This run uses the ASAP7 PDK with modified .lib files. The gates' delay, capacitance and power values were changed, so the results differ from those of the original ASAP7. The other PDK files (.lef, .gds, wire RC) are unchanged.

===== src/rtl/pc_fetch_ctrl.sv =====
`default_nettype none
// ============================================================================
// Module   : pc_fetch_ctrl
// Purpose  : Program-counter and instruction-fetch controller. Issues one
//            memory request at a time, registers the returned instruction,
//            and applies execute-stage corrections and optional branch
//            prediction to the next fetch address.
// Options  : `define PC_FETCH_CTRL_PREDICTION_EN to honour the predictor
//            inputs; otherwise they are ignored and fetch_pred_out is 0.
// Revision : 1.0 - initial release
// ============================================================================
module pc_fetch_ctrl #(
  parameter int unsigned       XLEN         = 32,
  parameter logic [XLEN-1:0]   RESET_VECTOR = 32'h0000_0000
) (
  input  logic            clock_in,
  input  logic            reset_in,
  input  logic            fetch_stall_in,
  input  logic            fetch_correction_en_in,
  input  logic [XLEN-1:0] fetch_correction_addr_in,
  input  logic            fetch_prediction_en_in,
  input  logic [XLEN-1:0] fetch_prediction_addr_in,
  output logic            imem_req_out,
  output logic [XLEN-1:0] imem_addr_out,
  input  logic            imem_ack_in,
  input  logic [31:0]     imem_data_in,
  output logic            fetch_valid_out,
  output logic [31:0]     fetch_instr_out,
  output logic [XLEN-1:0] fetch_pc_out,
  output logic            fetch_pred_out
);

  localparam logic [XLEN-1:0] C_PC_STEP = XLEN'(4);

  typedef enum logic [1:0] {
    ST_BOOT  = 2'd0,
    ST_REQ   = 2'd1,
    ST_HOLD  = 2'd2,
    ST_FLUSH = 2'd3
  } state_t;

  state_t          state_q,  state_d;
  logic [XLEN-1:0] pc_q,     pc_d;
  logic [XLEN-1:0] shadow_q, shadow_d;
  logic            valid_q,  valid_d;
  logic [31:0]     instr_q,  instr_d;
  logic [XLEN-1:0] fpc_q,    fpc_d;
  logic            pred_q,   pred_d;

  logic            w_pred_en;
  logic [XLEN-1:0] w_pred_addr;

`ifdef PC_FETCH_CTRL_PREDICTION_EN
  assign w_pred_en   = fetch_prediction_en_in;
  assign w_pred_addr = fetch_prediction_addr_in;
`else
  // Predictor inputs are intentionally left unconnected in this build.
  logic w_unused_pred;
  assign w_unused_pred = fetch_prediction_en_in ^ (^fetch_prediction_addr_in);
  assign w_pred_en     = 1'b0;
  assign w_pred_addr   = '0;
`endif

  // Memory request is live in REQ and while draining an abandoned request.
  assign imem_req_out    = (state_q == ST_REQ) || (state_q == ST_FLUSH);
  assign imem_addr_out   = (state_q == ST_FLUSH) ? shadow_q : pc_q;
  assign fetch_valid_out = valid_q;
  assign fetch_instr_out = instr_q;
  assign fetch_pc_out    = fpc_q;
  assign fetch_pred_out  = pred_q;

  // Next-state, next-PC and output-register update.
  always_comb begin
    state_d  = state_q;
    pc_d     = pc_q;
    shadow_d = shadow_q;
    valid_d  = valid_q;
    instr_d  = instr_q;
    fpc_d    = fpc_q;
    pred_d   = pred_q;

    unique case (state_q)
      ST_BOOT: begin
        state_d = ST_REQ;
        if (fetch_correction_en_in) pc_d = fetch_correction_addr_in;
      end

      ST_REQ: begin
        if (fetch_correction_en_in) begin
          pc_d    = fetch_correction_addr_in;
          valid_d = 1'b0;
          pred_d  = 1'b0;
          if (!imem_ack_in) begin
            // Request still outstanding: drain it before re-targeting.
            instr_d  = '0;
            fpc_d    = '0;
            shadow_d = pc_q;
            state_d  = ST_FLUSH;
          end
        end else if (imem_ack_in) begin
          instr_d = imem_data_in;
          fpc_d   = pc_q;
          pred_d  = w_pred_en;
          valid_d = 1'b1;
          pc_d    = w_pred_en ? w_pred_addr : (pc_q + C_PC_STEP);
          state_d = fetch_stall_in ? ST_HOLD : ST_REQ;
        end else if (!fetch_stall_in) begin
          valid_d = 1'b0;
        end
      end

      ST_HOLD: begin
        if (fetch_correction_en_in) begin
          pc_d    = fetch_correction_addr_in;
          valid_d = 1'b0;
          pred_d  = 1'b0;
          instr_d = '0;
          fpc_d   = '0;
          state_d = ST_REQ;
        end else if (!fetch_stall_in) begin
          valid_d = 1'b0;
          state_d = ST_REQ;
        end
      end

      ST_FLUSH: begin
        // Returning data belongs to the abandoned path and is dropped.
        if (fetch_correction_en_in) pc_d = fetch_correction_addr_in;
        if (imem_ack_in) state_d = ST_REQ;
      end

      default: state_d = ST_BOOT;
    endcase
  end

  // State and datapath registers; reset abandons any request immediately.
  always_ff @(posedge clock_in or negedge reset_in) begin
    if (!reset_in) begin
      state_q  <= ST_BOOT;
      pc_q     <= RESET_VECTOR;
      shadow_q <= '0;
      valid_q  <= 1'b0;
      instr_q  <= '0;
      fpc_q    <= '0;
      pred_q   <= 1'b0;
    end else begin
      state_q  <= state_d;
      pc_q     <= pc_d;
      shadow_q <= shadow_d;
      valid_q  <= valid_d;
      instr_q  <= instr_d;
      fpc_q    <= fpc_d;
      pred_q   <= pred_d;
    end
  end

endmodule
`default_nettype wire


===== config.mk =====
export PLATFORM = asap7
export DESIGN_NAME = pc_fetch_ctrl
export DESIGN_NICKNAME = d
export VERILOG_FILES = /design/src/rtl/pc_fetch_ctrl.sv
export SDC_FILE = /design/constraint.sdc
export NUM_CORES = 1
export LEC_CHECK = 0
export BUFFER_PORTS_ARGS = -buffer_cell BUFx4_ASAP7_75t_R
export CAP_MARGIN = 20
export CORE_UTILIZATION = 35
export CORNER = WC
export DETAILED_ROUTE_END_ITERATION = 7
export GPL_TIMING_DRIVEN = 0
export SYNTH_ARGS = -nofsm -noshare
export SYNTH_HDL_FRONTEND = slang
export SYNTH_SLANG_ARGS = --single-unit
export WC_NLDM_LIB_FILES = /design/modified/asap7sc7p5t_AO_RVT_SS_nldm_211120.lib /design/modified/asap7sc7p5t_INVBUF_RVT_SS_nldm_220122.lib /design/modified/asap7sc7p5t_OA_RVT_SS_nldm_211120.lib /design/modified/asap7sc7p5t_SIMPLE_RVT_SS_nldm_211120.lib /design/modified/asap7sc7p5t_SEQ_RVT_SS_nldm_220123.lib

===== constraint.sdc =====
# times in ps, capacitances in fF
create_clock -name clock_in -period 670 [get_ports clock_in]
set_clock_uncertainty 15 [all_clocks]
set_input_delay 33.5 -clock clock_in [delete_from_list [all_inputs] [get_ports clock_in]]
set_output_delay 33.5 -clock clock_in [all_outputs]
set_load 0.5 [all_outputs]

===== asap7_excerpts/config.mk =====
# Excerpt of asap7/config.mk
# A value set with ?= is a default, which the design's own settings replace.
export DONT_USE_CELLS          = *x1p*_ASAP7* *xp*_ASAP7*
export DONT_USE_CELLS          += SDF* ICG*
export IO_PLACER_H             ?= M4
export IO_PLACER_V             ?= M5
export MIN_ROUTING_LAYER       ?= M2
export MIN_CLK_ROUTING_LAYER   ?= M4
export MAX_ROUTING_LAYER       ?= M7

===== asap7_excerpts/tech.lef =====
# Excerpt of asap7/lef/asap7_tech_1x_201209.lef
LAYER M2
  TYPE ROUTING ;
  DIRECTION HORIZONTAL ;
  WIDTH 0.018 ;
  PITCH 0.045 0.036 ;
END M2
LAYER M3
  TYPE ROUTING ;
  DIRECTION VERTICAL ;
  PITCH 0.036 ;
  WIDTH 0.018 ;
END M3
LAYER M4
  TYPE ROUTING ;
  DIRECTION HORIZONTAL ;
  PITCH 0.048 ;
  WIDTH 0.024 ;
END M4
LAYER M5
  TYPE ROUTING ;
  DIRECTION VERTICAL ;
  PITCH 0.048 ;
  WIDTH 0.024 ;
END M5
LAYER M6
  TYPE ROUTING ;
  DIRECTION HORIZONTAL ;
  PITCH 0.064 ;
  WIDTH 0.032 ;
END M6
LAYER M7
  TYPE ROUTING ;
  DIRECTION VERTICAL ;
  PITCH 0.064 ;
  WIDTH 0.032 ;
  TYPE ROUTING ;
  DIRECTION VERTICAL ;
END M7
# Excerpt of asap7/lef/asap7sc7p5t_28_R_1x_220121a.lef
SITE asap7sc7p5t
  CLASS CORE ;
  SIZE 0.054 BY 0.270 ;
END asap7sc7p5t

===== asap7_excerpts/setRC.tcl =====
# Excerpt of asap7/setRC.tcl
# Resistance in kohm and capacitance in fF, per um of wire. Final timing uses extracted values instead.
set_layer_rc -layer M2 -resistance 4.62311E-02 -capacitance 1.84542E-01
set_layer_rc -layer M3 -resistance 3.63251E-02 -capacitance 1.53955E-01
set_layer_rc -layer M4 -resistance 2.03083E-02 -capacitance 1.89434E-01
set_layer_rc -layer M5 -resistance 1.93005E-02 -capacitance 1.71593E-01
set_layer_rc -layer M6 -resistance 1.18619E-02 -capacitance 1.76146E-01
set_layer_rc -layer M7 -resistance 1.25311E-02 -capacitance 1.47030E-01
set_wire_rc -signal -resistance 3.23151E-02 -capacitance 1.73323E-01
set_wire_rc -clock -resistance 5.13971E-02 -capacitance 1.44549E-01

===== asap7_excerpts/modified/cells.lib =====
/* modified .lib: these are not the original PDK's values */
/* Excerpt of the modified library that the flow read. It holds, for a selection of cell families,
   the type with the most instances after synthesis of the first run. Some cells of the worst setup
   path after synthesis of the first run are included. Delay tables are given for some arcs of that
   path, cut to the rows and columns near its slews and loads. Of an arc's conditions, only those
   that set its delay on the path are kept. Further tables are examples, with their first few index
   points only. Units and nominal conditions, the same in each file, are given once. Other cells,
   attributes and tables are omitted. */
/* /design/modified/asap7sc7p5t_AO_RVT_SS_nldm_211120.lib (modified) */
library (asap7sc7p5t_AO_RVT_SS_nldm_211120) {
  delay_model : table_lookup;
  capacitive_load_unit (1,ff);
  leakage_power_unit : "1pW";
  time_unit : "1ps";
  voltage_unit : "1V";
  nom_voltage : 0.63;
  lu_table_template (delay_template_7x7_x1) {
    variable_1 : input_net_transition;
    variable_2 : total_output_net_capacitance;
  }
  power_lut_template (power_template_7x7_x1) {
    variable_1 : input_transition_time;
    variable_2 : total_output_net_capacitance;
  }
  cell (AO21x1_ASAP7_75t_R) {
    area : 0.08748;
    leakage_power () {
      value : 2265.71;
    }
    pin (Y) {
      direction : output;
      function : "(A1 * A2) + (B)";
      max_capacitance : 46.08;
      timing () {
        related_pin : "A2";
        timing_sense : positive_unate;
        timing_type : combinational;
        cell_rise (delay_template_7x7_x1) {
          index_1 ("10, 20");
          index_2 ("0.72, 1.44");
          values ( \
            "20.7588, 24.9338", \
            "23.3796, 27.5458" \
          );
        }
      }
      internal_power () {
        related_pin : "B";
        when : "(!A1 * !A2)";
        rise_power (power_template_7x7_x1) {
          index_1 ("5, 10");
          index_2 ("0.72, 1.44");
          values ( \
            "0.0602742, 0.0622515", \
            "0.0585283, 0.060582" \
          );
        }
      }
    }
    pin (A1) {
      direction : input;
      capacitance : 0.380734;
    }
    pin (A2) {
      direction : input;
      capacitance : 0.390906;
    }
    pin (B) {
      direction : input;
      capacitance : 0.391564;
    }
  }
}
/* /design/modified/asap7sc7p5t_INVBUF_RVT_SS_nldm_220122.lib (modified) */
library (asap7sc7p5t_INVBUF_RVT_SS_nldm_211120) {
  lu_table_template (delay_template_7x7_x1) {
    variable_1 : input_net_transition;
    variable_2 : total_output_net_capacitance;
  }
  power_lut_template (power_template_7x7_x1) {
    variable_1 : input_transition_time;
    variable_2 : total_output_net_capacitance;
  }
  cell (BUFx2_ASAP7_75t_R) {
    area : 0.0729;
    leakage_power () {
      value : 2168.78;
    }
    pin (Y) {
      direction : output;
      function : "A";
      max_capacitance : 92.16;
      internal_power () {
        related_pin : "A";
        rise_power (power_template_7x7_x1) {
          index_1 ("5, 10, 20");
          index_2 ("1.44, 2.88, 5.76");
          values ( \
            "0.147889, 0.154625, 0.159896", \
            "0.145844, 0.152355, 0.157682", \
            "0.141346, 0.146863, 0.152487" \
          );
        }
      }
    }
    pin (A) {
      direction : input;
      capacitance : 0.49637;
    }
  }
  cell (BUFx3_ASAP7_75t_R) {
    area : 0.08748;
    pin (Y) {
      direction : output;
      function : "A";
      max_capacitance : 92.16;
      timing () {
        related_pin : "A";
        timing_sense : positive_unate;
        timing_type : combinational;
        cell_rise (delay_template_7x7_x1) {
          index_1 ("10, 20, 40");
          index_2 ("1.44, 2.88");
          values ( \
            "16.3694, 19.0006", \
            "19.0002, 21.614", \
            "23.694, 26.3379" \
          );
        }
      }
    }
    pin (A) {
      direction : input;
      capacitance : 0.575953;
    }
  }
  cell (INVx1_ASAP7_75t_R) {
    area : 0.04374;
    leakage_power () {
      value : 1180.95;
    }
    pin (Y) {
      direction : output;
      function : "!A";
      max_capacitance : 46.08;
      timing () {
        related_pin : "A";
        timing_sense : negative_unate;
        timing_type : combinational;
        cell_rise (delay_template_7x7_x1) {
          index_1 ("5, 10");
          index_2 ("0.72, 1.44");
          values ( \
            "10.2341, 15.062", \
            "12.0567, 16.9179" \
          );
        }
      }
    }
    pin (A) {
      direction : input;
      capacitance : 0.434075;
    }
  }
}
/* /design/modified/asap7sc7p5t_OA_RVT_SS_nldm_211120.lib (modified) */
library (asap7sc7p5t_OA_RVT_SS_nldm_211120) {
  lu_table_template (delay_template_7x7_x1) {
    variable_1 : input_net_transition;
    variable_2 : total_output_net_capacitance;
  }
  cell (OA21x2_ASAP7_75t_R) {
    area : 0.10206;
    leakage_power () {
      value : 3493.95;
    }
    pin (Y) {
      direction : output;
      function : "(A1 * B) + (A2 * B)";
      max_capacitance : 92.16;
      timing () {
        related_pin : "A1";
        timing_sense : positive_unate;
        timing_type : combinational;
        cell_rise (delay_template_7x7_x1) {
          index_1 ("5, 10");
          index_2 ("1.44, 2.88");
          values ( \
            "20.2322, 24.1197", \
            "21.258, 25.1509" \
          );
        }
      }
    }
    pin (A1) {
      direction : input;
      capacitance : 0.502745;
    }
    pin (A2) {
      direction : input;
      capacitance : 0.532066;
    }
    pin (B) {
      direction : input;
      capacitance : 0.520976;
    }
  }
}
/* /design/modified/asap7sc7p5t_SIMPLE_RVT_SS_nldm_211120.lib (modified) */
library (asap7sc7p5t_SIMPLE_RVT_SS_nldm_211120) {
  lu_table_template (delay_template_7x7_x1) {
    variable_1 : input_net_transition;
    variable_2 : total_output_net_capacitance;
  }
  cell (AND2x2_ASAP7_75t_R) {
    area : 0.08748;
    leakage_power () {
      value : 4878.27;
    }
    pin (Y) {
      direction : output;
      function : "(A * B)";
      max_capacitance : 92.16;
      timing () {
        related_pin : "A";
        timing_sense : positive_unate;
        timing_type : combinational;
        cell_rise (delay_template_7x7_x1) {
          index_1 ("5, 10, 20");
          index_2 ("1.44, 2.88, 5.76");
          values ( \
            "23.7985, 28.5704, 36.9751", \
            "24.9978, 29.7673, 38.1779", \
            "27.201, 31.9556, 40.3636" \
          );
        }
      }
    }
    pin (A) {
      direction : input;
      capacitance : 0.393796;
    }
    pin (B) {
      direction : input;
      capacitance : 0.431541;
    }
  }
  cell (NAND2x1_ASAP7_75t_R) {
    area : 0.08748;
    leakage_power () {
      value : 1183.08;
    }
    pin (Y) {
      direction : output;
      function : "(!A) + (!B)";
      max_capacitance : 46.08;
      timing () {
        related_pin : "A";
        timing_sense : negative_unate;
        timing_type : combinational;
        cell_rise (delay_template_7x7_x1) {
          index_1 ("5, 10");
          index_2 ("0.72, 1.44");
          values ( \
            "14.1904, 18.69", \
            "15.7491, 20.2874" \
          );
        }
      }
    }
    pin (A) {
      direction : input;
      capacitance : 0.924899;
    }
    pin (B) {
      direction : input;
      capacitance : 0.924444;
    }
  }
  cell (NOR2x1_ASAP7_75t_R) {
    area : 0.08748;
    leakage_power () {
      value : 1934.12;
    }
    pin (Y) {
      direction : output;
      function : "(!A * !B)";
      max_capacitance : 46.08;
      timing () {
        related_pin : "A";
        timing_sense : negative_unate;
        timing_type : combinational;
        cell_rise (delay_template_7x7_x1) {
          index_1 ("5, 10, 20");
          index_2 ("0.72, 1.44");
          values ( \
            "13.8053, 18.4089", \
            "15.421, 20.0588", \
            "18.2182, 22.8906" \
          );
        }
      }
    }
    pin (A) {
      direction : input;
      capacitance : 0.977813;
    }
    pin (B) {
      direction : input;
      capacitance : 0.99388;
    }
  }
  cell (OR3x1_ASAP7_75t_R) {
    area : 0.08748;
    leakage_power () {
      value : 2631.81;
    }
    pin (Y) {
      direction : output;
      function : "(A) + (B) + (C)";
      max_capacitance : 46.08;
    }
    pin (A) {
      direction : input;
      capacitance : 0.499753;
    }
    pin (B) {
      direction : input;
      capacitance : 0.464922;
    }
    pin (C) {
      direction : input;
      capacitance : 0.465396;
    }
  }
  cell (OR4x1_ASAP7_75t_R) {
    area : 0.10206;
    pin (Y) {
      direction : output;
      function : "(A) + (B) + (C) + (D)";
      max_capacitance : 46.08;
      timing () {
        related_pin : "B";
        timing_sense : positive_unate;
        timing_type : combinational;
        cell_fall (delay_template_7x7_x1) {
          index_1 ("40, 80");
          index_2 ("2.88, 5.76, 11.52");
          values ( \
            "72.8376, 88.7401, 116.815", \
            "80.4989, 96.4222, 124.617" \
          );
        }
      }
    }
    pin (A) {
      direction : input;
      capacitance : 0.504129;
    }
    pin (B) {
      direction : input;
      capacitance : 0.463991;
    }
    pin (C) {
      direction : input;
      capacitance : 0.460326;
    }
    pin (D) {
      direction : input;
      capacitance : 0.477701;
    }
  }
  cell (TIEHIx1_ASAP7_75t_R) {
    area : 0.04374;
    leakage_power () {
      value : 1.79435;
    }
    pin (H) {
      direction : output;
      function : "1";
    }
  }
  cell (XOR2x2_ASAP7_75t_R) {
    area : 0.16038;
    leakage_power () {
      value : 4344.82;
    }
    pin (Y) {
      direction : output;
      function : "(A * !B) + (!A * B)";
      max_capacitance : 92.16;
      timing () {
        related_pin : "B";
        timing_sense : negative_unate;
        timing_type : combinational;
        when : "A";
        cell_rise (delay_template_7x7_x1) {
          index_1 ("20, 40");
          index_2 ("1.44, 2.88, 5.76");
          values ( \
            "47.9625, 53.3473, 62.617", \
            "53.94, 59.3099, 68.5951" \
          );
        }
      }
    }
    pin (A) {
      direction : input;
      capacitance : 0.804892;
    }
    pin (B) {
      direction : input;
      capacitance : 0.856098;
    }
  }
}
/* /design/modified/asap7sc7p5t_SEQ_RVT_SS_nldm_220123.lib (modified) */
library (asap7sc7p5t_SEQ_RVT_SS_nldm_220123) {
  lu_table_template (delay_template_7x7) {
    variable_1 : input_net_transition;
    variable_2 : total_output_net_capacitance;
  }
  power_lut_template (passive_power_template_7x1) {
    variable_1 : input_transition_time;
  }
  cell (DFFASRHQNx1_ASAP7_75t_R) {
    area : 0.37908;
    leakage_power () {
      value : 7968.74;
    }
    pin (QN) {
      direction : output;
      function : "IQN";
      max_capacitance : 46.08;
      timing () {
        related_pin : "CLK";
        timing_sense : non_unate;
        timing_type : rising_edge;
        cell_fall (delay_template_7x7) {
          index_1 ("5, 10");
          index_2 ("1.44, 2.88, 5.76");
          values ( \
            "64.5828, 74.8037, 89.5997", \
            "65.9172, 76.14, 90.9259" \
          );
        }
      }
    }
    pin (CLK) {
      direction : input;
      capacitance : 0.334166;
      internal_power () {
        when : "(!D * !RESETN * !SETN * !QN)";
        rise_power (passive_power_template_7x1) {
          index_1 ("5, 10");
          values ( \
            "0.184673, 0.183306" \
          );
        }
      }
    }
    pin (D) {
      direction : input;
      capacitance : 0.406414;
    }
    pin (RESETN) {
      direction : input;
      capacitance : 0.542099;
    }
    pin (SETN) {
      direction : input;
      capacitance : 0.790336;
    }
    ff (IQN,IQNN) {
      clear : "!SETN";
      clocked_on : "CLK";
      next_state : "!D";
      preset : "!RESETN";
    }
  }
}

Results with the modified .lib:
-- Word-level counts from Yosys, hierarchy flattened
Cells that the tools add are included.
- $add $sub $neg: 1
- mux-type cells: 30
- bitwise logic cells: 1
- eq/ne operators: 9
- reduce and logical (&&, ||, !) cells: 9
- operator list (cell ; count):
    two-way mux 32 bit ; 10
    one-hot mux 32 bit (2 select lines) ; 3
    adder 32 x 3 -> 32 bit (second input constant) ; 1
    two-way mux 2 bit ; 7
    inequality test 3 bit (second input constant) ; 3
    one-hot mux 2 bit (4 select lines) ; 1
    AND reduction 4 bit ; 2
    two-way mux 1 bit ; 7
    AND reduction 3 bit ; 2
    equality test 2 bit (second input constant) ; 2
    inequality test 2 bit (second input constant) ; 2
    one-hot mux 1 bit (2 select lines) ; 2
    OR reduction 3 bit ; 1
    equality test 2 x 1 -> 1 bit (second input constant) ; 1
    zero test 2 bit ; 1
    inequality test 2 x 1 -> 1 bit (second input constant) ; 1
    AND reduction 2 bit ; 1
    nonzero test 2 bit ; 1
    logical OR 1 bit ; 1
    inverter 1 bit ; 1
- output and inout bits: 99
- bits in registers: 132
- logic and storage cells: 57

-- Longest topological paths before layout
Gate-level depths: netlist of the first run.
- word-level depth: 4
- depth in mapped cells: 9

-- Least setup slack after synthesis of the first run
OpenSTA, ideal clock, no wires.
- path kind: register to register
- start point: register pc_q[3]
- end point: register pc_q[19]
- path buffers: 1
- data arrival time: 388.4 ps
- clock period less this slack: 426.4 ps
- path slack: 243.6 ps
- cell stages (with the launch flop): 7
- path through: DFFASRHQNx1 -> OR3x1 -> OR4x1 -> OR5x1 -> XOR2x2 -> AO21x1 -> BUFx3
- cells in the longest elaborated chain, start to end: 4
- RTL lines (item ; line ; source):
    start: declaration ; 43 ; logic [XLEN-1:0] pc_q, pc_d;
    start signal: assignment ; 148 ; pc_q <= pc_d;
    adder 32 x 3 -> 32 bit ; 105 ; pc_d = w_pred_en ? w_pred_addr : (pc_q + C_PC_STEP);
    two-way mux 32 bit ; 100 ; end else if (imem_ack_in) begin
    two-way mux 32 bit ; 89 ; if (fetch_correction_en_in) begin
    one-hot mux 32 bit (2 select lines) ; 82 ; unique case (state_q)
Every way passes these cells. The select of a mux whose other input is x is not followed.
A chain may end at the register's enable or synchronous reset.

-- Worst setup path after layout of the first run
Ends and elaborated chain as after synthesis.

-- Cells and area after synthesis of the first run, for the excerpt's cell types
- cells by type (cell type ; count ; area (sq um)):
    DFFASRHQNx1 ; 131 ; 49.659
    BUFx2 ; 115 ; 8.384
    INVx1 ; 80 ; 3.499
    AO21x1 ; 64 ; 5.599
    AND2x2 ; 58 ; 5.074
    OR3x1 ; 39 ; 3.412
    OR4x1 ; 24 ; 2.449
    OA21x2 ; 23 ; 2.347
    NAND2x1 ; 22 ; 1.925
    NOR2x1 ; 6 ; 0.525
    XOR2x2 ; 5 ; 0.802
    BUFx3 ; 4 ; 0.350
    TIEHIx1 ; 1 ; 0.044
    other types (21) ; 199 ; 22.934
    all cells ; 771 ; 107.003

-- Cell delays on the worst setup path before layout of the first run
OpenSTA, ideal clock, no wires.
- path kind: register to register
- launch clock arrival: 0.0 ps
- arcs (cell type ; pins ; edge in and out ; input slew (ps) ; load (fF) ; arc delay (ps)):
    DFFASRHQNx1 ; CLK->QN ; rise->fall ; 0.0 ; 4.18 ; 80.2
    OR3x1 ; B->Y ; fall->fall ; 52.0 ; 4.14 ; 70.0
    OR4x1 ; B->Y ; fall->fall ; 49.4 ; 4.05 ; 81.1
    OR5x1 ; E->Y ; fall->fall ; 52.6 ; 0.85 ; 75.7
    XOR2x2 ; B->Y ; fall->rise ; 26.3 ; 0.39 ; 45.9
    AO21x1 ; A2->Y ; rise->rise ; 11.7 ; 0.58 ; 20.4
    BUFx3 ; A->Y ; rise->rise ; 12.5 ; 0.41 ; 15.1
- data arrival time: 388.4 ps
- required time: 632.0 ps
- path slack: 243.6 ps

Results with the modified .lib:
==> reports/metrics.cfg, run 1 <==
[status]
outcome=finished, final reports clean

[clock_network]
htree_levels=4
cts-buffers-inserted=17
clockBufferDepth=2
cts_tree=built
clkLatencyLatePin_ps=82
clkSinkCount=131
cts_root_buf=BUFx4
clkTransAtPathRegs_ps=13

[floorplanning]
rows=64
start_util_pct=35.5
die-area_um2=380
fp.dieH_um=19.5
core_um2=301
die_w_um=19.5
ios=201

[sta]
slew_viol_final=0
fmax_mhz=2140
max_slew_margin_pct=51.4
post-route-period-util_pct=69.9
worst_slew_pin_slew_ps=155
rsz0062_at_grt=false
finalHoldViolations=0
timing.final.ws_setup_ps=202
fin_tns_setup_ps=0
fin_crit_ps=468
finalSetupViolations=0

[synthesis]
synth_seq_cells=131
synth_top_area_cell=DFFASRHQNx1
synth_area_leaders=DFFASRHQNx1 (46%), BUFx2 (7.8%), AOI21x1 (6.6%), AO21x1 (5.2%), AND2x2 (4.7%)
synth_cells=771
ys_seq_area_share_pct=46.4
postSynthAreaPerCell_um2=0.139
synth_area_um2=107
synth_top_flop_cell=DFFASRHQNx1
async_flop_share_pct=100
ys_warn_count=1
ys_types=34
synth_top_area_share_pct=46.4

[cells_and_area]
stdcell_area_um2=145
drive_gt1_share_pct=43.4
final_util_pct=48.0
antenna_cells=0
fin_nets=1272
area_growth_pct=35.2

[grt]
grtUsageTotal_pct=8.98
grt_pass1_vias=7734
grt_remaining_overflow=0
grt_pass1_wl_um=4320
grt_start_max_net_pins=132

[place]
post-place-ws_ps=207
dpl_cell_area_um2=133
dp_hpwl_um=2030
gp_congestion=0.566
port_buffers=165

[worst_setup_path]
cp_max_fo=9
slowest_stage=OR4x1
end_kind=flip-flop
path_cells=OR3x1 > OR4x1 > OR5x1 > XOR2x2 > AO21x1 > BUFx3
start_kind=flip-flop
arrival_ps=510
cp_top_family=simple AND/OR/NAND/NOR gates
path_buf_inv=1
path_class=flip-flop to flip-flop
cpPeakStageDelay_ps=94
crit_required_ps=712

[detailed_routing]
via_per_inst=6.55
ant_nets=0
dr.pass1.iters=4
wl_m3_um=1310
wl_per_cell_um=2.15
route.detailed.drc=0
m2Wirelength_um=1170
dr_total_vias=8589
drtIter0Drc=161
wl_um=2810
m4_length_um=255

[pwr]
ir_drop_mv=1.47
total_power_mw=0.605
powerDensity_mw_per_mm2=4180
p_leak_nw=2330

[min_path]
hp-class=input port to flip-flop

[run]
maxCapViolCount=0

-- layout make-up --
cell class	instances	area, um^2
repair buffers	250	23.6
clock buffers	19	3.54
multi-input cells	433	44.3
plain buffers	124	9.40
clock inverters	13	1.05
flip-flops and latches	131	49.7
inverters	81	3.56
well taps	128	3.73
fillers	1553	157
tie cells	132	5.77
-- per-layer routing --
layer  part of all wire, %  global-route usage [%]  vias up
M3                      47                    17.1      519
M5                     2.7                    2.00        0
M1                       -                       -     3203
M7                       0                       0        -
M4                     9.1                    2.56       79
M2                      42                    22.3     4788
M6                       0                       0        0
-- placed cells by master, fill, tap and decap left out, drive strengths merged, types with 24 or more instances in the layout --
cell type,netlist,routed
AOI21,61,61
INV,81,94
BUF,124,393
OR4,24,24
AND3,44,44
OR3,39,39
TIEHI,1,131
DFFASRHQN,131,131
AND2,58,58
AO21,64,64
-- worst paths after layout --
kind | slack, ps | cells past startpoint | to | start
min in group asynchronous | 19 | 6 | fetch_instr_out[4]$_DFFE_PN0P_ | reset_in
hold / removal | 3 | 5 | pc_q[12]$_DFFE_PN0P_ | fetch_correction_addr_in[12]
setup reg to reg | 202 | 6 | pc_q[19]$_DFFE_PN0P_ | pc_q[3]$_DFFE_PN0P_
setup / recovery | 202 | 6 | pc_q[19]$_DFFE_PN0P_ | pc_q[3]$_DFFE_PN0P_
max in group asynchronous | 529 | 7 | shadow_q[19]$_DFFE_PN0P_ | reset_in
hold reg to reg | 39 | 1 | fetch_pc_out[0]$_DFFE_PN0P_ | fetch_pc_out[0]$_DFFE_PN0P_
-- kinds of logic (layout without fill, tap and decap cells) --
logic type      count (synthesis)  after routing  share of synthesized area (%)
compound gates                210            210                           21.8
xor+xnor                        6              6                          0.899
buf+inv                       205            487                           12.1
flops                         131            131                           46.4
other cells                     2            132                         0.0818
simple gates                  217            217                           18.7
-- stage by stage --
step,hold slack [ps],instances
2_1_floorplan,-1.84,901
3_3_place_gp,39.5,1194
3_5_place_dp,39.9,1194
4_1_cts,0.0471,1290
5_1_grt,0.525,1311
6_report,3.06,1311
-- power breakdown --
part	internal (mW)	total, mW	switching (mW)
Clock	0.0973	0.164	0.0662
Sequential	0.184	0.204	0.0197
Combinational	0.139	0.237	0.0970
-- Yosys cell counts (all sizes together), types with 2 or more instances --
cell type	count
OR4	24
NAND2	22
BUF	124
NOR2	6
OR2	10
AO32	3
XOR2	5
OAI22	19
OR3	39
AOI21	61
OA211	9
OA222	2
INV	81
OA21	23
AO21	64
AND4	2
OAI21	18
AND2	58
OR5	6
AOI22	6
NAND3	5
DFFASRHQN	131
AO22	3
AND3	44
-- timing repair --
| action | 4_1_cts | 5_1_grt |
|---|---|---|
| resized for setup | 0 | 0 |
| setup buffers | 0 | 0 |
| endpoints found under the hold margin | 51 | 55 |
| setup endpoints to repair | 0 | 0 |
| hold buffers | 64 | 19 |
-- worst register-to-register path: stages (launching register included) --
cell and delay, ps:
DFFASRHQNx1 90, OR3x1 79, OR4x1 94, OR5x1 83
XOR2x2 47, AO21x1 21, BUFx3 16
-- state kept, by name, summed over array words and instances (netlist names) --
| name | cells |
|---|---|
| fetch_pc_out | 32 |
| fetch_valid_out | 1 |
| state_q | 2 |
| fetch_instr_out | 32 |
| pc_q | 32 |
| shadow_q | 32 |
(Power assumes the default switching activity.)
==> run 2: changes to the inputs <==
Clock period 670 ps to 414 ps, I/O delays scaled along.
Results with the modified .lib:
==> run 2 against run 1 <==
Net effect:
- flip-flop and latch count did not move
- design area up 2.7%
- first-iteration DRC count increased by 41%
- clock power increased by 61%
- via count grew 3.7%
- sequential power rose by 61%
- fmax up 14%
- worst hold slack improved by 0.32 ps
- worst setup slack got worse by 200 ps
- global-route usage increased by 0.16 points
- non-clock buffer count up 45
- wire length grew 1.6%
- largest power group unchanged
==> reports/metrics.cfg, run 2 (synthesis gave the netlist of run 1 again) <==
[status]
outcome=finished, final reports clean  ; unchanged

[detailed_routing]
wl_um=2860  ; was 2810 um
m2Wirelength_um=1170  ; about the same
dr.pass1.iters=4  ; unchanged
dr_total_vias=8905  ; was 8589
wl_m3_um=1350  ; was 1310 um
route.detailed.drc=0  ; unchanged
m4_length_um=258  ; was 255 um
wl_per_cell_um=2.11  ; was 2.15 um
dr.max_layer_used=M5  ; unchanged
ant_nets=0  ; unchanged
drtIter0Drc=227  ; was 161
via_per_inst=6.57  ; was 6.55

[worst_setup_path]
cp_max_fo=5  ; was 9
end_kind=flip-flop  ; unchanged
start_kind=flip-flop  ; unchanged
crit_required_ps=453  ; was 712 ps
path_class=flip-flop to flip-flop  ; unchanged
arrival_ps=448  ; was 510 ps

[floorplanning]
die-area_um2=380  ; unchanged
core_um2=301  ; unchanged
ios=201  ; unchanged
start_util_pct=35.5  ; unchanged
die_w_um=19.5  ; unchanged
rows=64  ; unchanged
fp.dieH_um=19.5  ; unchanged

[pwr]
intPower_mw=0.688  ; was 0.420 mW
sequentialPowerShare_pct=33.2  ; was 33.7%
total_power_mw=0.991  ; was 0.605 mW
p_sw_share_pct=30.3  ; was 30.2%
p_switching_mw=0.301  ; was 0.183 mW
pwr-share-clk_pct=26.7  ; was 27.0%
p_leak_nw=2410  ; was 2330 nW
powerDensity_mw_per_mm2=6670  ; was 4180 mW/mm^2
ir_drop_mv=2.30  ; was 1.47 mV
pwr-share-comb_pct=40.1  ; was 39.2%

[sta]
rsz0062_at_grt=true  ; was false
finalHoldViolations=0  ; unchanged
fmax_mhz=2440  ; was 2140 MHz
fin_crit_ps=409  ; was 468 ps
slew_viol_final=0  ; unchanged
finalSetupViolations=0  ; unchanged
post-route-period-util_pct=98.8  ; was 69.9%
max_slew_margin_pct=64.1  ; was 51.4%
worst_slew_pin_slew_ps=115  ; was 155 ps
holdWs_ps=3.37  ; was 3.06 ps

[run]
maxCapViolCount=0  ; unchanged

[grt]
grt_pass1_wl_um=4380  ; was 4320 um
grt_remaining_overflow=0  ; unchanged
grt_pass1_vias=7970  ; was 7734
grt_start_max_net_pins=132  ; unchanged
grtUsageTotal_pct=9.14  ; was 8.98%

[clock_network]
cts_tree=built  ; unchanged
htree_levels=4  ; unchanged
clkTransAtPathRegs_ps=14  ; was 13 ps
cts-buffers-inserted=17  ; unchanged
cts_root_buf=BUFx4  ; unchanged
clockBufferDepth=2  ; unchanged
clkLatencyLatePin_ps=82  ; about the same
clkSinkCount=131  ; unchanged

[place]
dpl_cell_area_um2=133  ; unchanged
gp_congestion=0.570  ; was 0.566
dp_hpwl_um=2010  ; was 2030 um
port_buffers=165  ; unchanged
dpl.cell_count=1194  ; unchanged

[cells_and_area]
fin_nets=1318  ; was 1272
drive_gt1_share_pct=45.8  ; was 43.4%
instances_no_fill=1356  ; was 1311
final_util_pct=49.3  ; was 48.0%
layout_commonest_cell=BUFx2  ; unchanged
area_growth_pct=38.9  ; was 35.2%
antenna_cells=0  ; unchanged
stdcell_area_um2=149  ; was 145 um^2
final_cell_mix=BUFx2 (226), BUFx4 (166), DFFASRHQNx1 (131), TIEHIx1 (131), INVx1 (81)  ; was BUFx2 (198), BUFx4 (166), DFFASRHQNx1 (131), TIEHIx1 (131), INVx1 (82)

[min_path]
hp-class=input port to flip-flop  ; unchanged

[run 2: changes by cell type in the layout (fill, tap and decap cells not counted), moves of 2 or more]
| cell | before | now |
|---|---|---|
| BUFx2 | 198 | 226 |
| BUFx3 | 6 | 18 |
| BUFx6f | 3 | 6 |
| OR3x2 | 0 | 2 |
[run 2: worst max-delay path, cell delays in order (launching register included)]
cell         delay, ps
DFFASRHQNx1         65
BUFx6f              23
OR5x1               89
OR4x1               65
BUFx3               24
OR4x1               59
OA21x2              28
OAI22x1             11
[run 2: routing by layer]
layer / track usage [%] / up-vias
M1: - / 3296
M2: 22.9 / 4954
M3: 17.5 / 573
M4: 2.26 / 82
M5: 2.12 / 0
M6: 0 / 0
M7: 0 / -
[run 2: final cells by class]
type	count	area (um^2)
tie cells	132	5.77
plain buffers	120	9.29
clock buffers	18	3.48
flip-flops and latches	131	49.7
fillers	1646	153
repair buffers	299	27.6
multi-input cells	434	44.4
well taps	128	3.73
clock inverters	13	1.06
inverters	81	3.57
[run 2: worst paths after layout]
| path | startpoint | to | slack, ps | cells after the start |
|---|---|---|---|---|
| worst min register to register | fetch_pc_out[16]$_DFFE_PN0P_ | fetch_pc_out[16]$_DFFE_PN0P_ | 39 | 1 |
| min in group asynchronous | reset_in | fetch_instr_out[18]$_DFFE_PN0P_ | 15 | 6 |
| worst max register to register | pc_q[9]$_DFFE_PN0P_ | pc_q[20]$_DFFE_PN0P_ | 5 | 7 |
| worst max-delay path | pc_q[9]$_DFFE_PN0P_ | pc_q[20]$_DFFE_PN0P_ | 5 | 7 |
| max in group asynchronous | reset_in | shadow_q[13]$_DFFE_PN0P_ | 318 | 6 |
| worst min-delay path | imem_data_in[5] | fetch_instr_out[5]$_DFFE_PN0P_ | 3 | 5 |
[run 2: stage by stage]
step,worst slack (ps),setup TNS [ps]
3_5_place_dp,-50.0,-171
6_report,4.99,0
5_1_grt,-2.21,-5.71
2_1_floorplan,-8.94,-8.94
3_3_place_gp,-49.9,-171
4_1_cts,0.111,0
[run 2: timing repair]
item	in CTS	in global routing
setup buffers	9	8
setup endpoints to repair	9	7
gates cloned	1	0
endpoints found under the hold margin	69	135
hold buffers	105	10
gates resized for setup	5	4
pin swaps	14	14
[run 2: power by group through the flow]
stage | combinational [mW] | clock [mW] | sequential [mW]
3_5_place_dp | 0.372 | 0 | 0.334
5_1_grt | 0.420 | 0.278 | 0.333
2_1_floorplan | 0.221 | 0 | 0.328
4_1_cts | 0.393 | 0.268 | 0.330
3_3_place_gp | 0.371 | 0 | 0.333
6_report | 0.398 | 0.264 | 0.329
==> run 3: changes to the inputs <==
Settings changed: RECOVER_POWER set to 100, SLEW_MARGIN set to 20.
Results with the modified .lib:
==> run 3 against run 2 <==
Net effect:
- critical path depth down 1
- clock power fell by 2%
- flip-flop and latch count unchanged
- sequential share of layout area rose by 0.14 points
- wire length increased by 0.35%
- clock-buffer cell count shrank 1
- die area stayed put
- final cell count about the same
- worst setup slack got worse by 4.9 ps
- register-to-register slack worse by 5 ps
- critical endpoint is now pc_q[19]$_DFFE_PN0P_
- largest power group unchanged
- highest routed layer unchanged
==> reports/metrics.cfg, run 3 (synthesis gave the netlist of run 1 again) <==
[detailed_routing]
via_per_inst=6.45  ; was 6.57
dr.pass1.iters=4  ; unchanged
ant_nets=0  ; unchanged
route.detailed.drc=0  ; unchanged
wl_per_cell_um=2.11  ; about the same
dr_total_vias=8752  ; was 8905
wl_um=2870  ; was 2860 um
drtIter0Drc=156  ; was 227

[grt]
grt_remaining_overflow=0  ; unchanged
grtUsageTotal_pct=9.18  ; was 9.14%
grt_pass1_wl_um=4390  ; was 4380 um
grt_start_max_net_pins=49  ; was 132
grt_pass1_vias=8040  ; was 7970

[sta]
fmax_mhz=2420  ; was 2440 MHz
fin_crit_ps=414  ; was 409 ps
slew_viol_final=0  ; unchanged
finalSetupViolations=0  ; unchanged
post-route-period-util_pct=100  ; was 98.8%
worst_slew_pin_slew_ps=199  ; was 115 ps
finalHoldViolations=0  ; unchanged
timing.final.ws_setup_ps=0.115  ; was 4.99 ps
max_slew_margin_pct=37.8  ; was 64.1%
holdWs_ps=2.76  ; was 3.37 ps
rsz0062_at_grt=true  ; unchanged

[place]
port_buffers=165  ; unchanged
dpl_cell_area_um2=134  ; was 133 um^2
gp_congestion=0.570  ; unchanged
post-place-ws_ps=-50.6  ; was -50.0 ps
dp_hpwl_um=2070  ; was 2010 um

[pwr]
powerDensity_mw_per_mm2=6660  ; was 6670 mW/mm^2
ir_drop_mv=2.35  ; was 2.30 mV
total_power_mw=0.985  ; was 0.991 mW
p_leak_nw=2390  ; was 2410 nW

[worst_setup_path]
regToRegSetupSlack_ps=0.1  ; was 5 ps
cpPeakStageDelay_ps=81  ; was 89 ps
arrival_ps=454  ; was 448 ps
start_kind=flip-flop  ; unchanged
path_cells=BUFx6f > OR3x2 > OR4x2 > OR5x1 > XOR2x2 > AO21x1  ; was BUFx6f > OR5x1 > OR4x1 > BUFx3 > OR4x1 > OA21x2 > OAI22x1
end_kind=flip-flop  ; unchanged
crit_required_ps=454  ; was 453 ps
path_class=flip-flop to flip-flop  ; unchanged
slowest_stage=OR4x2  ; was OR5x1
cp_max_fo=5  ; unchanged

[cells_and_area]
final_util_pct=49.1  ; was 49.3%
area_growth_pct=38.3  ; was 38.9%
fin_nets=1320  ; was 1318
fillers=1631  ; was 1646
final_cell_mix=BUFx2 (232), BUFx4 (166), DFFASRHQNx1 (131), TIEHIx1 (131), INVx1 (81)  ; was BUFx2 (226), BUFx4 (166), DFFASRHQNx1 (131), TIEHIx1 (131), INVx1 (81)
stdcell_area_um2=148  ; was 149 um^2
antenna_cells=0  ; unchanged
drive_gt1_share_pct=45.9  ; was 45.8%
layout_commonest_cell=BUFx2  ; unchanged

[floorplanning]
rows=64  ; unchanged
ios=201  ; unchanged
die_w_um=19.5  ; unchanged
core_um2=301  ; unchanged
die-area_um2=380  ; unchanged
fp.dieH_um=19.5  ; unchanged
start_util_pct=35.5  ; unchanged

[clock_network]
cts_root_buf=BUFx4  ; unchanged
cts-buffers-inserted=17  ; unchanged
cts_tree=built  ; unchanged
clockBufferDepth=2  ; unchanged
clkSinkCount=131  ; unchanged
clkLatencyLatePin_ps=81  ; was 82 ps
htree_levels=4  ; unchanged
clkTransAtPathRegs_ps=15  ; was 14 ps

[run]
maxCapViolCount=0  ; unchanged

[status]
outcome=finished, final reports clean  ; unchanged

[min_path]
hp-class=input port to asynchronous set/reset pin  ; was input port to flip-flop

## run 3: changes by cell type in the layout (fill, tap and decap cells not counted), sizes merged
cell,before,now
OR3,40,39
BUF,437,439
## run 3: what timing repair did
action / CTS / global route
resized for setup: 7 / 3
hold buffers: 107 / 12
setup endpoints to repair: 9 / 5
endpoints found under the hold margin: 151 / 12
pin swaps: 13 / 16
setup buffers: 9 / 8
## run 3: worst max-delay path: cells and delay by family, from the launching register on
kind,cells,cell delay (ps)
buffers and inverters,1,22
AO/OA/AOI/OAI,1,20
flip-flops,1,64
AND/OR/NAND/NOR,3,218
XOR/XNOR,1,48
## run 3: stage by stage
step / TNS, ps / std cells
floorplan: -8.94 / 901
global placement: -171 / 1194
detailed placement: -168 / 1196
global route: -16.3 / 1357
CTS: -3.67 / 1340
finish: 0 / 1357
## run 3: routing by layer
metal	wire length [um]	vias to the layer above	part of all wire [%]	GRT usage, %
M5	66	0	2.3	1.98
M4	244	83	8.5	2.41
M2	1200	4858	42	23.0
M1	-	3297	-	-
M3	1360	514	47	17.5
M7	0	-	0	0
M6	0	0	0	0
## run 3: cell type report
type / instances / area [um^2] / area share (%)
Timing Repair Buffer: 303 / 27.2 / 18.4
Sequential cell: 131 / 49.7 / 33.6
Clock inverter: 13 / 1.09 / 0.739
Buffer: 119 / 9.24 / 6.25
Multi-Input combinational cell: 433 / 44.3 / 30.0
Tie cell: 132 / 5.77 / 3.90
Tap cell: 128 / 3.73 / 2.52
Inverter: 81 / 3.56 / 2.40
Clock buffer: 17 / 3.37 / 2.28
## run 3: worst paths after layout
kind	startpoint	to	depth (start not counted)
worst max-delay path	pc_q[2]$_DFFE_PN0P_	pc_q[19]$_DFFE_PN0P_	6
worst min-delay path	reset_in	fetch_instr_out[4]$_DFFE_PN0P_	4
worst max register to register	pc_q[2]$_DFFE_PN0P_	pc_q[19]$_DFFE_PN0P_	6
worst min register to register	fetch_pc_out[2]$_DFFE_PN0P_	fetch_pc_out[2]$_DFFE_PN0P_	1
max in group asynchronous	reset_in	pc_q[15]$_DFFE_PN0P_	6
min in group clock_in	imem_data_in[13]	fetch_instr_out[13]$_DFFE_PN0P_	5
## run 3: power breakdown
part | internal (mW) | leakage, nW | switching [mW]
Combinational | 0.233 | 1660 | 0.161
Sequential | 0.298 | 618 | 0.0309
Clock | 0.152 | 109 | 0.107
Total | 0.683 | 2390 | 0.300
